--- config.mk ---
export PLATFORM = ihp-sg13g2
export DESIGN_NAME = lcd_mode_sequencer
export DESIGN_NICKNAME = d
export VERILOG_FILES = /design/src/rtl/lcd_mode_sequencer.sv
export SDC_FILE = /design/constraint.sdc
export NUM_CORES = 1
export LEC_CHECK = 0
export BUFFER_PORTS_ARGS = -buffer_cell sg13g2_buf_2
export CELL_PAD_IN_SITES_DETAIL_PLACEMENT = 1
export CELL_PAD_IN_SITES_GLOBAL_PLACEMENT = 2
export CORE_MARGIN = 20
export CORE_UTILIZATION = 32
export CTS_CLUSTER_DIAMETER = 200
export DETAILED_ROUTE_END_ITERATION = 8
export PLACE_DENSITY_LB_ADDON = 0.15
export SLEW_MARGIN = 40
export SYNTH_ARGS = -nofsm -noshare
export SYNTH_HDL_FRONTEND = slang
export SYNTH_SLANG_ARGS = --single-unit
--- constraint.sdc ---
create_clock -name clk -period 1.75 [get_ports clk]
set_clock_uncertainty 0.1 [all_clocks]
set_input_delay 0.175 -clock clk [delete_from_list [all_inputs] [get_ports clk]]
set_output_delay 0.175 -clock clk [all_outputs]
set_load 0.01 [all_outputs]
--- src/rtl/lcd_mode_sequencer.sv ---
// LCD timing controller: dot/line counters, STAT render mode, LY==LYC coincidence,
// VBLANK/STAT interrupt pulses and per-line OAM/fetch start strobes. All outputs registered.
module lcd_mode_sequencer #(
    parameter int DOTS_PER_LINE = 456,
    parameter int OAM_DOTS      = 80,
    parameter int XFER_DOTS     = 172,
    parameter int VISIBLE_LINES = 144,
    parameter int TOTAL_LINES   = 154
) (
    input  logic       clk,
    input  logic       rst,
    input  logic       lcd_enable,
    input  logic [7:0] lyc,
    input  logic [3:0] stat_int_en,
    output logic [7:0] ly,
    output logic [8:0] dot,
    output logic [1:0] mode,
    output logic       coincidence,
    output logic       oam_start,
    output logic       xfer_start,
    output logic       line_done,
    output logic       vblank_irq,
    output logic       stat_irq
);

    typedef enum logic [1:0] {
        MODE_HBLANK = 2'd0,
        MODE_VBLANK = 2'd1,
        MODE_OAM    = 2'd2,
        MODE_XFER   = 2'd3
    } mode_t;

    localparam logic [8:0] DOT_LAST = 9'(DOTS_PER_LINE - 1);
    localparam logic [8:0] OAM_END  = 9'(OAM_DOTS);
    localparam logic [8:0] XFER_END = 9'(OAM_DOTS + XFER_DOTS);
    localparam logic [7:0] LY_VIS   = 8'(VISIBLE_LINES);
    localparam logic [7:0] LY_LAST  = 8'(TOTAL_LINES - 1);

    logic       running_r;
    logic [8:0] dot_r;
    logic [7:0] ly_r;
    mode_t      mode_r;
    logic       coincidence_r;
    logic       oam_start_r;
    logic       xfer_start_r;
    logic       line_done_r;
    logic       vblank_irq_r;
    logic       stat_irq_r;
    logic       stat_line_r;

    logic       start_s;
    logic [8:0] dot_next_s;
    logic [7:0] ly_next_s;
    mode_t      mode_next_s;
    logic       coincidence_next_s;
    logic       stat_line_next_s;

    // Counter next-state: restart at line 0/dot 0 on enable, hold at zero while disabled.
    always_comb begin
        start_s    = lcd_enable & ~running_r;
        dot_next_s = 9'd0;
        ly_next_s  = 8'd0;
        if (!lcd_enable || start_s) begin
            dot_next_s = 9'd0;
            ly_next_s  = 8'd0;
        end else if (dot_r == DOT_LAST) begin
            dot_next_s = 9'd0;
            ly_next_s  = (ly_r == LY_LAST) ? 8'd0 : ly_r + 8'd1;
        end else begin
            dot_next_s = dot_r + 9'd1;
            ly_next_s  = ly_r;
        end
    end

    // Mode FSM next state, decoded from the next-state position so mode and counters move together.
    always_comb begin
        mode_next_s = MODE_HBLANK;
        if (!lcd_enable) begin
            mode_next_s = MODE_HBLANK;
        end else if (ly_next_s >= LY_VIS) begin
            mode_next_s = MODE_VBLANK;
        end else if (dot_next_s < OAM_END) begin
            mode_next_s = MODE_OAM;
        end else if (dot_next_s < XFER_END) begin
            mode_next_s = MODE_XFER;
        end else begin
            mode_next_s = MODE_HBLANK;
        end
    end

    // STAT line precomputed from next-state values so stat_irq lands with the mode/coincidence it reflects.
    always_comb begin
        coincidence_next_s = lcd_enable & (ly_next_s == lyc);
        stat_line_next_s   = 1'b0;
        if (lcd_enable) begin
            stat_line_next_s = (stat_int_en[3] & coincidence_next_s)
                             | (stat_int_en[2] & (mode_next_s == MODE_OAM))
                             | (stat_int_en[1] & (mode_next_s == MODE_VBLANK))
                             | (stat_int_en[0] & (mode_next_s == MODE_HBLANK));
        end else begin
            stat_line_next_s = 1'b0;
        end
    end

    // Mode FSM state register.
    always_ff @(posedge clk) begin
        if (rst) begin
            mode_r <= MODE_HBLANK;
        end else begin
            mode_r <= mode_next_s;
        end
    end

    // Counters, strobes and interrupt registers; disable forces everything to its idle value.
    always_ff @(posedge clk) begin
        if (rst) begin
            running_r     <= 1'b0;
            dot_r         <= 9'd0;
            ly_r          <= 8'd0;
            coincidence_r <= 1'b0;
            oam_start_r   <= 1'b0;
            xfer_start_r  <= 1'b0;
            line_done_r   <= 1'b0;
            vblank_irq_r  <= 1'b0;
            stat_irq_r    <= 1'b0;
            stat_line_r   <= 1'b0;
        end else begin
            running_r     <= lcd_enable;
            dot_r         <= dot_next_s;
            ly_r          <= ly_next_s;
            coincidence_r <= coincidence_next_s;
            oam_start_r   <= lcd_enable & (mode_next_s == MODE_OAM) & (dot_next_s == 9'd0);
            xfer_start_r  <= lcd_enable & (mode_next_s == MODE_XFER) & (dot_next_s == OAM_END);
            line_done_r   <= lcd_enable & (dot_next_s == DOT_LAST);
            vblank_irq_r  <= lcd_enable & (ly_next_s == LY_VIS) & (dot_next_s == 9'd0);
            // Rising-edge detect against the previous line level blocks back-to-back sources.
            stat_irq_r    <= stat_line_next_s & ~stat_line_r;
            stat_line_r   <= stat_line_next_s;
        end
    end

    assign ly          = ly_r;
    assign dot         = dot_r;
    assign mode        = mode_r;
    assign coincidence = coincidence_r;
    assign oam_start   = oam_start_r;
    assign xfer_start  = xfer_start_r;
    assign line_done   = line_done_r;
    assign vblank_irq  = vblank_irq_r;
    assign stat_irq    = stat_irq_r;

endmodule

After elaboration in Yosys (flattened, before gate mapping)
Cells that the tools add are included.
{ "totals": {"regBits": 27, "latchBits": 0, "ramBits": 0, "romBits": 0, "input_bits": 15, "mem_count": 0} }
{ "op_classes": {"n_addsub": 2, "multipliers": 0, "div": 0, "n_lt_le_gt_ge": 3, "n_eq_ne": 9, "shifts": 0, "n_mux": 10, "bitwise_logic": 19, "n_reduce_logical": 4} }
{ "op_table": {"columns": ["operator", "count"], "rows": [
  ["two-way mux 8 bit", 3],
  ["equality test 9 bit, second input constant", 2],
  ["two-way mux 9 bit", 2],
  ["equality test 8 bit, second input constant", 2],
  ["bitwise AND 1 bit", 14],
  ["adder 9 x 1 -> 9 bit, second input constant", 1],
  ["equality test 9 x 7 -> 1 bit, second input constant", 1],
  ["zero test 9 bit", 1],
  ["< comparator 9 x 7 -> 1 bit, second input constant", 1],
  ["< comparator 9 x 8 -> 1 bit, second input constant", 1],
  ["adder 8 x 1 -> 8 bit, second input constant", 1],
  ["equality test 8 bit", 1],
  [">= comparator 8 bit, second input constant", 1],
  ["two-way mux 2 bit", 4],
  ["equality test 2 bit, second input constant", 2],
  ["OR 1 bit", 3],
  ["equality test 2 x 1 -> 1 bit, second input constant", 1],
  ["zero test 2 bit", 1],
  ["NOT 1 bit", 2],
  ["zero test 1 bit", 1],
  ["logical OR 1 bit", 1],
  ["two-way mux 1 bit", 1]
]} }

Logic depth before layout (Yosys ltp)
Gate-level depths: netlist of run 1.
{ "depth": {"ltp_word": 16, "ltp_mapped": 9, "mapped_depth_nobuf": 7} }

Worst setup path before layout of run 1
Ideal clock, no wire load.
{ "synth_path": {"path_type": "register -> register", "start": "register dot_r[4] (netlist: dot[4])", "end": "register stat_line_r", "setup_ns": 0.126, "arrival_time_ns": 1.514, "slack_ns": 0.010, "stages_incl_launch_ff": 10, "path_buffers": 2, "period_less_slack_ns": 1.740, "cell_sequence": "dfrbpq_1 > buf_8 > or3_1 > buf_4 > nor4_2 > mux2_2 > xor2_1 > nor4_2 > nand4_1 > a21oi_1"} }
{ "synth_between": {"elab_chain_cells": 14, "word_cells_on_any_way": 26, "cone_classes": "add/sub: 1; order compare: 3; eq/ne: 4; mux: 9; bitwise: 8; reduce/logical: 1"} }
{ "synth_lines": {"columns": ["element", "line", "text"], "rows": [
  ["start, declared", "40", "logic [8:0] dot_r;"],
  ["start signal, assigned", "129", "dot_r <= dot_next_s;"],
  ["adder 9 x 1 -> 9 bit / equality test 9 bit (equally long branches)", "70, 66", null],
  ["two-way mux 9 bit", "66", "end else if (dot_r == DOT_LAST) begin"],
  ["two-way mux 9 bit", "63", "if (!lcd_enable || start_s) begin"],
  ["< comparator 9 x 8 -> 1 bit", "84", "end else if (dot_next_s < XFER_END) begin"],
  ["two-way mux 2 bit", "84", null],
  ["two-way mux 2 bit", "82", "end else if (dot_next_s < OAM_END) begin"],
  ["two-way mux 2 bit", "80", "end else if (ly_next_s >= LY_VIS) begin"],
  ["two-way mux 2 bit", "78", "if (!lcd_enable) begin"],
  ["equality test 2 bit", "97", "| (stat_int_en[2] & (mode_next_s == MODE_OAM))"],
  ["bitwise AND 1 bit", "97", null],
  ["OR 1 bit", "97", null],
  ["OR 1 bit", "98", "| (stat_int_en[1] & (mode_next_s == MODE_VBLANK))"],
  ["OR 1 bit *", "99", "| (stat_int_en[0] & (mode_next_s == MODE_HBLANK));"],
  ["two-way mux 1 bit *", "95", "if (lcd_enable) begin"],
  ["end signal, assigned", "138", "stat_line_r <= stat_line_next_s;"],
  ["end, declared", "49", "logic stat_line_r;"]
]} }
Every way passes the cells marked *; elsewhere a longest branch is shown, timed or not.
A chain may end at the register's enable or synchronous reset.

Worst setup path in the final report of run 1
{ "layout_path": {"start": "register dot_r[5] (netlist: dot[5])", "end": "register stat_line_r"} }
Same word-level chain as after synthesis.

==> results of run 1 <==
[critical path, cell delays in order, from the launching register on]
cell	delay, ns
dfrbpq_1	0.20
or3_1	0.21
buf_2	0.13
nor3_2	0.21
mux2_1	0.22
xor2_1	0.08
and4_1	0.18
nand4_1	0.14
a21oi_1	0.10
[synthesized netlist by cell type]
| cell | number |
|---|---|
| a21oi_1 | 13 |
| buf_1 | 5 |
| nand3b_1 | 1 |
| nor4_1 | 7 |
| dfrbpq_1 | 27 |
| nor4_2 | 2 |
| and2_1 | 5 |
| nand2_1 | 17 |
| nor3_1 | 8 |
| nand3_1 | 10 |
| nor3_2 | 1 |
| xor2_1 | 6 |
| buf_4 | 4 |
| or3_1 | 1 |
| and3_1 | 5 |
| and4_2 | 1 |
| tiehi | 1 |
| nand2_2 | 1 |
| or2_1 | 4 |
| nand4_1 | 13 |
| inv_1 | 11 |
| nand2b_1 | 9 |
| nor2b_1 | 2 |
| and4_1 | 3 |
| mux2_2 | 2 |
| nor2_1 | 27 |
| buf_8 | 3 |
| mux2_1 | 5 |
| o21ai_1 | 6 |
| a21o_1 | 5 |
| a221oi_1 | 3 |
| xnor2_1 | 10 |
| a22oi_1 | 2 |
[through the flow]
stage | setup slack, ns | total power [µW] | cell area [µm²] | setup TNS (ns)
finish | 0.0661 | 1150 | 4210 | 0
global route | -0.0198 | 1180 | 4210 | -0.0344
CTS | 0.00711 | 1160 | 4050 | 0
detailed placement | 0.0194 | 909 | 3960 | 0
global placement | 0.0129 | 909 | 3960 | 0
floorplan | 0.00996 | 882 | 3510 | 0
[worst paths after layout]
kind                                 end              startpoint
setup reg to reg  stat_line_r$_SDFF_PP0_       dot[5]$_SDFF_PP0_
setup / recovery  stat_line_r$_SDFF_PP0_       dot[5]$_SDFF_PP0_
hold / removal    stat_line_r$_SDFF_PP0_                     rst
hold reg to reg      stat_irq$_SDFF_PP0_  stat_line_r$_SDFF_PP0_
[layer usage]
metal	routed length [µm]	vias up	GRT usage (%)
Metal3	3790	2	9.17
Metal4	17	0	0
Metal1	-	982	-
Metal5	0	-	0
Metal2	4450	795	14.2
[layout make-up]
cell class / instances / area share (%)
clock inverter: 1 / 0.129
inverter: 11 / 1.42
sequential: 27 / 31.4
multi-input combinational: 169 / 42.9
clock buffer: 5 / 1.72
timing repair buffer: 88 / 17.8
tie: 27 / 4.65
[timing repair]
item                                    4_1_cts  5_1_grt
hold buffers                                  0        0
endpoints found under the setup margin        2        8
resized for setup                             0       12
setup buffers                                 1       12
endpoints found under the hold margin         0        0
cloned                                        0        0
pin swaps                                     1       14
[report_power, final]
part | switching [µW] | internal, µW | total (µW)
combinational | 32.9 | 24.1 | 57.0
clock | 144 | 108 | 252
sequential | 2.07 | 837 | 839
[cells by family after synthesis]
group                  Yosys count
AND/OR/NAND/NOR                117
AO/OA/AOI/OAI                   29
XOR/XNOR                        16
multiplexers                     7
flip-flops                      27
other                            1
buffers and inverters           23
==> impl_metrics.csv, run 1 <==
group,metric,value,unit
run_status,status,"completed",
cells_and_area,antenna_cells,0,
clock_network,clock_tree.root_cell,"buf_4",
placed_design,dp_hpwl,6.72,mm
critical_path,path_class,"reg2reg",
route,vias,1779,
critical_path,worstSetupStartpointType,"register",
global_route,grt_first_pass_wirelength,12.6,mm
yosys,ys_warn_count,1,
cells_and_area,fill_cells,746,
power,peakVddDrop,2640,µV
clock_network,clock-sinks,27,
die,tap_cells,0,
run,maxCapViolCount,0,
yosys,yosysUniqueCellTypes,33,
critical_path,endpoint_kind,"register",
critical_path,ff2ff_path_depth,8,
yosys,synth_comb_area_leader,"simple AND/OR/NAND/NOR gates",
worst_hold_path,holdPathStages,3,
route,viasPerCell,5.42,
yosys,netlist.area_leader.share,39.8,%
global_route,grt-ovfl-total,0,
route,drc,0,
yosys,ys_ff_latch,27,
route,drt_first_pass_iters,4,
cells_and_area,register_area,1320,µm²
clock_network,cts_buffers,5,
timing,drv_fanout,0,
critical_path,cp.arrival,1.67,ns
yosys,yosys-top-cells-area,"dfrbpq_1, nor2_1, xnor2_1",
clock_network,cts_tree,"done",
timing,fin_crit,1.68,ns
cells_and_area,syn_to_final_growth,26.9,%
die,initial_utilization,33.4,%
worst_hold_path,hold_class,"in2reg",
timing,setup_viol,0,
power,p_leak,0.341,µW
die,die_width,142,µm
cells_and_area,multiInputGateArea,1810,µm²
cells_and_area,post-route-util,42.3,%
yosys,synth_compound_area_share,9.07,%
clock_network,clkTransAtPathRegs,0.05,ns
cells_and_area,fin_cells,328,
cells_and_area,nNetsFinal,344,
critical_path,r2r_slack,0.07,ns
clock_network,h-tree-depth,2,
route,drt_wl_total,8.26,mm
critical_path,worstPathRequired,1.73,ns
timing,timing.fmax,594,MHz
cells_and_area,final_cell_mix,"buf_2, buf_1, nor2_1, tiehi, dfrbpq_1",
die,fp.dieH,142,µm
clock_network,clk_latency,0.21,ns
yosys,syn_inst,220,
yosys,synth_top_cell_by_area,"dfrbpq_1",
global_route,grt_pass1_vias,1981,
clock_network,cts_buffer_depth,2,
timing,slew_headroom,88.7,%
yosys,synth_xor_area_share,6.99,%
route,drtAntennaViolNets,0,
power,cellPowerDensity,273,nW/µm²
cells_and_area,final_common_cell,"buf_2",
route,drt_iter0_markers,67,
timing,finalCritPeriodShare,96.2,%
global_route,grt_max_degree,9,
die,coreArea,9950,µm²
yosys,avgSynthCellArea,15.1,µm²
critical_path,cp_max_fo,4,
timing,hold_violations,0,
timing,drv_slew,0,
timing,whs,0.128,ns
die,io-pin-count,40,
die,rows,26,
route,wl_per_cell,25.2,µm
global_route,antenna_found_initial,0,
placed_design,port_buffers,39,
yosys,synth_simple_gate_area_share,33.2,%
global_route,grt.total_usage,5.69,%
timing,worst_slew_pin_slew,0.284,ns
placed_design,placed_cells,309,
cells_and_area,layout-drive-gt1-share,20.4,%
die,die-area,20100,µm²
yosys,synth.mux.area_fraction,3.93,%
placed_design,gp_congestion,0.493,
yosys,syn_area,3320,µm²
yosys,ys_seq_area_share,39.8,%
cells_and_area,largest_reg_flops,9,
Power figures use the tool's default switching activity.
==> run 2, diff against run 1 <==
--- a/config.mk
+++ b/config.mk
@@ -13,6 +13,7 @@
 export CTS_CLUSTER_DIAMETER = 200
 export DETAILED_ROUTE_END_ITERATION = 8
 export PLACE_DENSITY_LB_ADDON = 0.15
+export REMOVE_ABC_BUFFERS = 1
 export SLEW_MARGIN = 40
 export SYNTH_ARGS = -nofsm -noshare
 export SYNTH_HDL_FRONTEND = slang
==> constraint.sdc (replaced) <==
create_clock -name clk -period 1.5 [get_ports clk]
set_clock_uncertainty 0.1 [all_clocks]
set_input_delay 0.15 -clock clk [delete_from_list [all_inputs] [get_ports clk]]
set_output_delay 0.15 -clock clk [all_outputs]
set_load 0.01 [all_outputs]
==> impl_metrics.csv, run 2 (synthesis gave the netlist of run 1 again) <==
group,metric,value,unit
timing,final.setup.worst_slack,-0.185,ns
timing,fin_crit,1.69,ns
global_route,grt.total_usage,6.24,%
critical_path,endpoint_kind,"register",
cells_and_area,antenna_cells,0,
route,drt_wl_total,9.00,mm
critical_path,path_buf_inv,4,
route,drt_iter0_markers,123,
timing,worst_slew_pin_slew,0.218,ns
critical_path,cp.arrival,1.67,ns
route,wl_per_cell,23.7,µm
run,maxCapViolCount,0,
timing,drv_slew,0,
critical_path,crit_family,"simple AND/OR/NAND/NOR gates",
cells_and_area,fill_cells,758,
timing,hold_violations,0,
cells_and_area,largest_reg_flops,9,
power,peakVddDrop,4470,µV
clock_network,clock-sinks,27,
clock_network,h-tree-depth,2,
cells_and_area,layout-drive-gt1-share,24.2,%
run_status,violations,"setup timing",
route,drtAntennaViolNets,0,
cells_and_area,final_common_cell,"buf_1",
timing,whs,0.114,ns
critical_path,slowest_stage,"or3_1",
die,initial_utilization,33.4,%
die,fp.dieH,142,µm
cells_and_area,final_area,4710,µm²
critical_path,path_cells,"or3_1 -> nor4_2 -> buf_4 -> buf_8 -> a21o_1 -> buf_1 -> nand2_2 -> nand3_1 -> buf_2 -> and4_2",
timing,slew_headroom,91.3,%
power,p_leak,0.308,µW
cells_and_area,nNetsFinal,396,
timing,drv_fanout,0,
timing,finalCritPeriodShare,112,%
placed_design,dp_hpwl,7.19,mm
die,coreArea,9950,µm²
power,cellPowerDensity,287,nW/µm²
route,drc,0,
critical_path,worstSetupStartpointType,"register",
critical_path,path_class,"reg2reg",
global_route,grt-ovfl-total,0,
cells_and_area,syn_to_final_growth,41.8,%
critical_path,critical-path-max-stage-delay,0.21,ns
run_status,status,"finished, violations left",
route,vias,1982,
clock_network,clock_tree.root_cell,"buf_4",
timing,setup_viol,9,
die,rows,26,
clock_network,cts_tree,"done",
timing,rsz0062_at_grt,"true",
global_route,grt_first_pass_wirelength,13.9,mm
placed_design,place_ws,-0.154,ns
global_route,grt_pass1_vias,2233,
power,finalPower,1350,µW
global_route,grt_max_degree,9,
global_route,antenna_found_initial,0,
route,drt_first_pass_iters,4,
cells_and_area,final_cell_mix,"buf_1, buf_2, tiehi",
placed_design,place_area,4310,µm²
placed_design,gp_congestion,0.486,
die,io-pin-count,40,
clock_network,clk_latency,0.21,ns
route,viasPerCell,5.22,
die,tap_cells,0,
clock_network,cts_buffer_depth,2,
timing,timing.fmax,593,MHz
worst_hold_path,hold_class,"in2reg",
placed_design,port_buffers,39,
critical_path,cp_max_fo,5,
die,die-area,20100,µm²
clock_network,clkTransAtPathRegs,0.06,ns
clock_network,cts_buffers,5,
critical_path,worstPathRequired,1.48,ns
cells_and_area,post-route-util,47.3,%
die,die_width,142,µm
-- run 2: final cells by class --
type / instances / area, µm² / area share (%)
clock buffer: 5 / 72.6 / 1.54
clock inverter: 1 / 5.44 / 0.116
inverter: 11 / 59.9 / 1.27
multi-input combinational: 169 / 1880 / 40.0
sequential: 27 / 1330 / 28.2
tie: 27 / 196 / 4.16
timing repair buffer: 140 / 1160 / 24.7
-- run 2: tightest hold or removal path, cell delays in order --
cell and delay [ns]:
buf_2 0.06, inv_1 0.03, mux2_1 0.10, a21oi_1 0.06
-- run 2: layer usage --
metal / routed length [µm] / track usage (%) / up-vias
Metal5: 0 / 0 / -
Metal4: 86 / 0 / 0
Metal3: 4060 / 9.78 / 16
Metal2: 4850 / 15.9 / 884
Metal1: - / - / 1082
-- run 2: timing repair --
action                     4_1_cts  5_1_grt
pin swaps                       17       18
hold buffers                     0        0
setup endpoints to repair        8       11
cloned                           0        0
resized for setup               15       17
setup buffers                   11       12
-- run 2: where the power goes --
part	total [µW]	internal (µW)	switching, µW
logic	73.3	31.7	41.5
clock network	301	126	174
registers	979	976	2.44
-- run 2: path summary, 6_finish.rpt --
path | start | to | slack (ns) | cells past startpoint
setup reg to reg | dot[3]$_SDFF_PP0_ | xfer_start$_SDFF_PP0_ | -0.19 | 10
hold reg to reg | stat_line_r$_SDFF_PP0_ | stat_irq$_SDFF_PP0_ | 0.21 | 2
hold / removal | stat_int_en[1] | stat_irq$_SDFF_PP0_ | 0.11 | 4
setup / recovery | dot[3]$_SDFF_PP0_ | xfer_start$_SDFF_PP0_ | -0.19 | 10
-- run 2: through the flow --
step	TNS, ns	instances
after floorplan	-1.59	234
after global placement	-0.657	354
after detailed placement	-0.828	354
after CTS	-0.777	370
after global routing	-2.11	380
final	-1.28	380
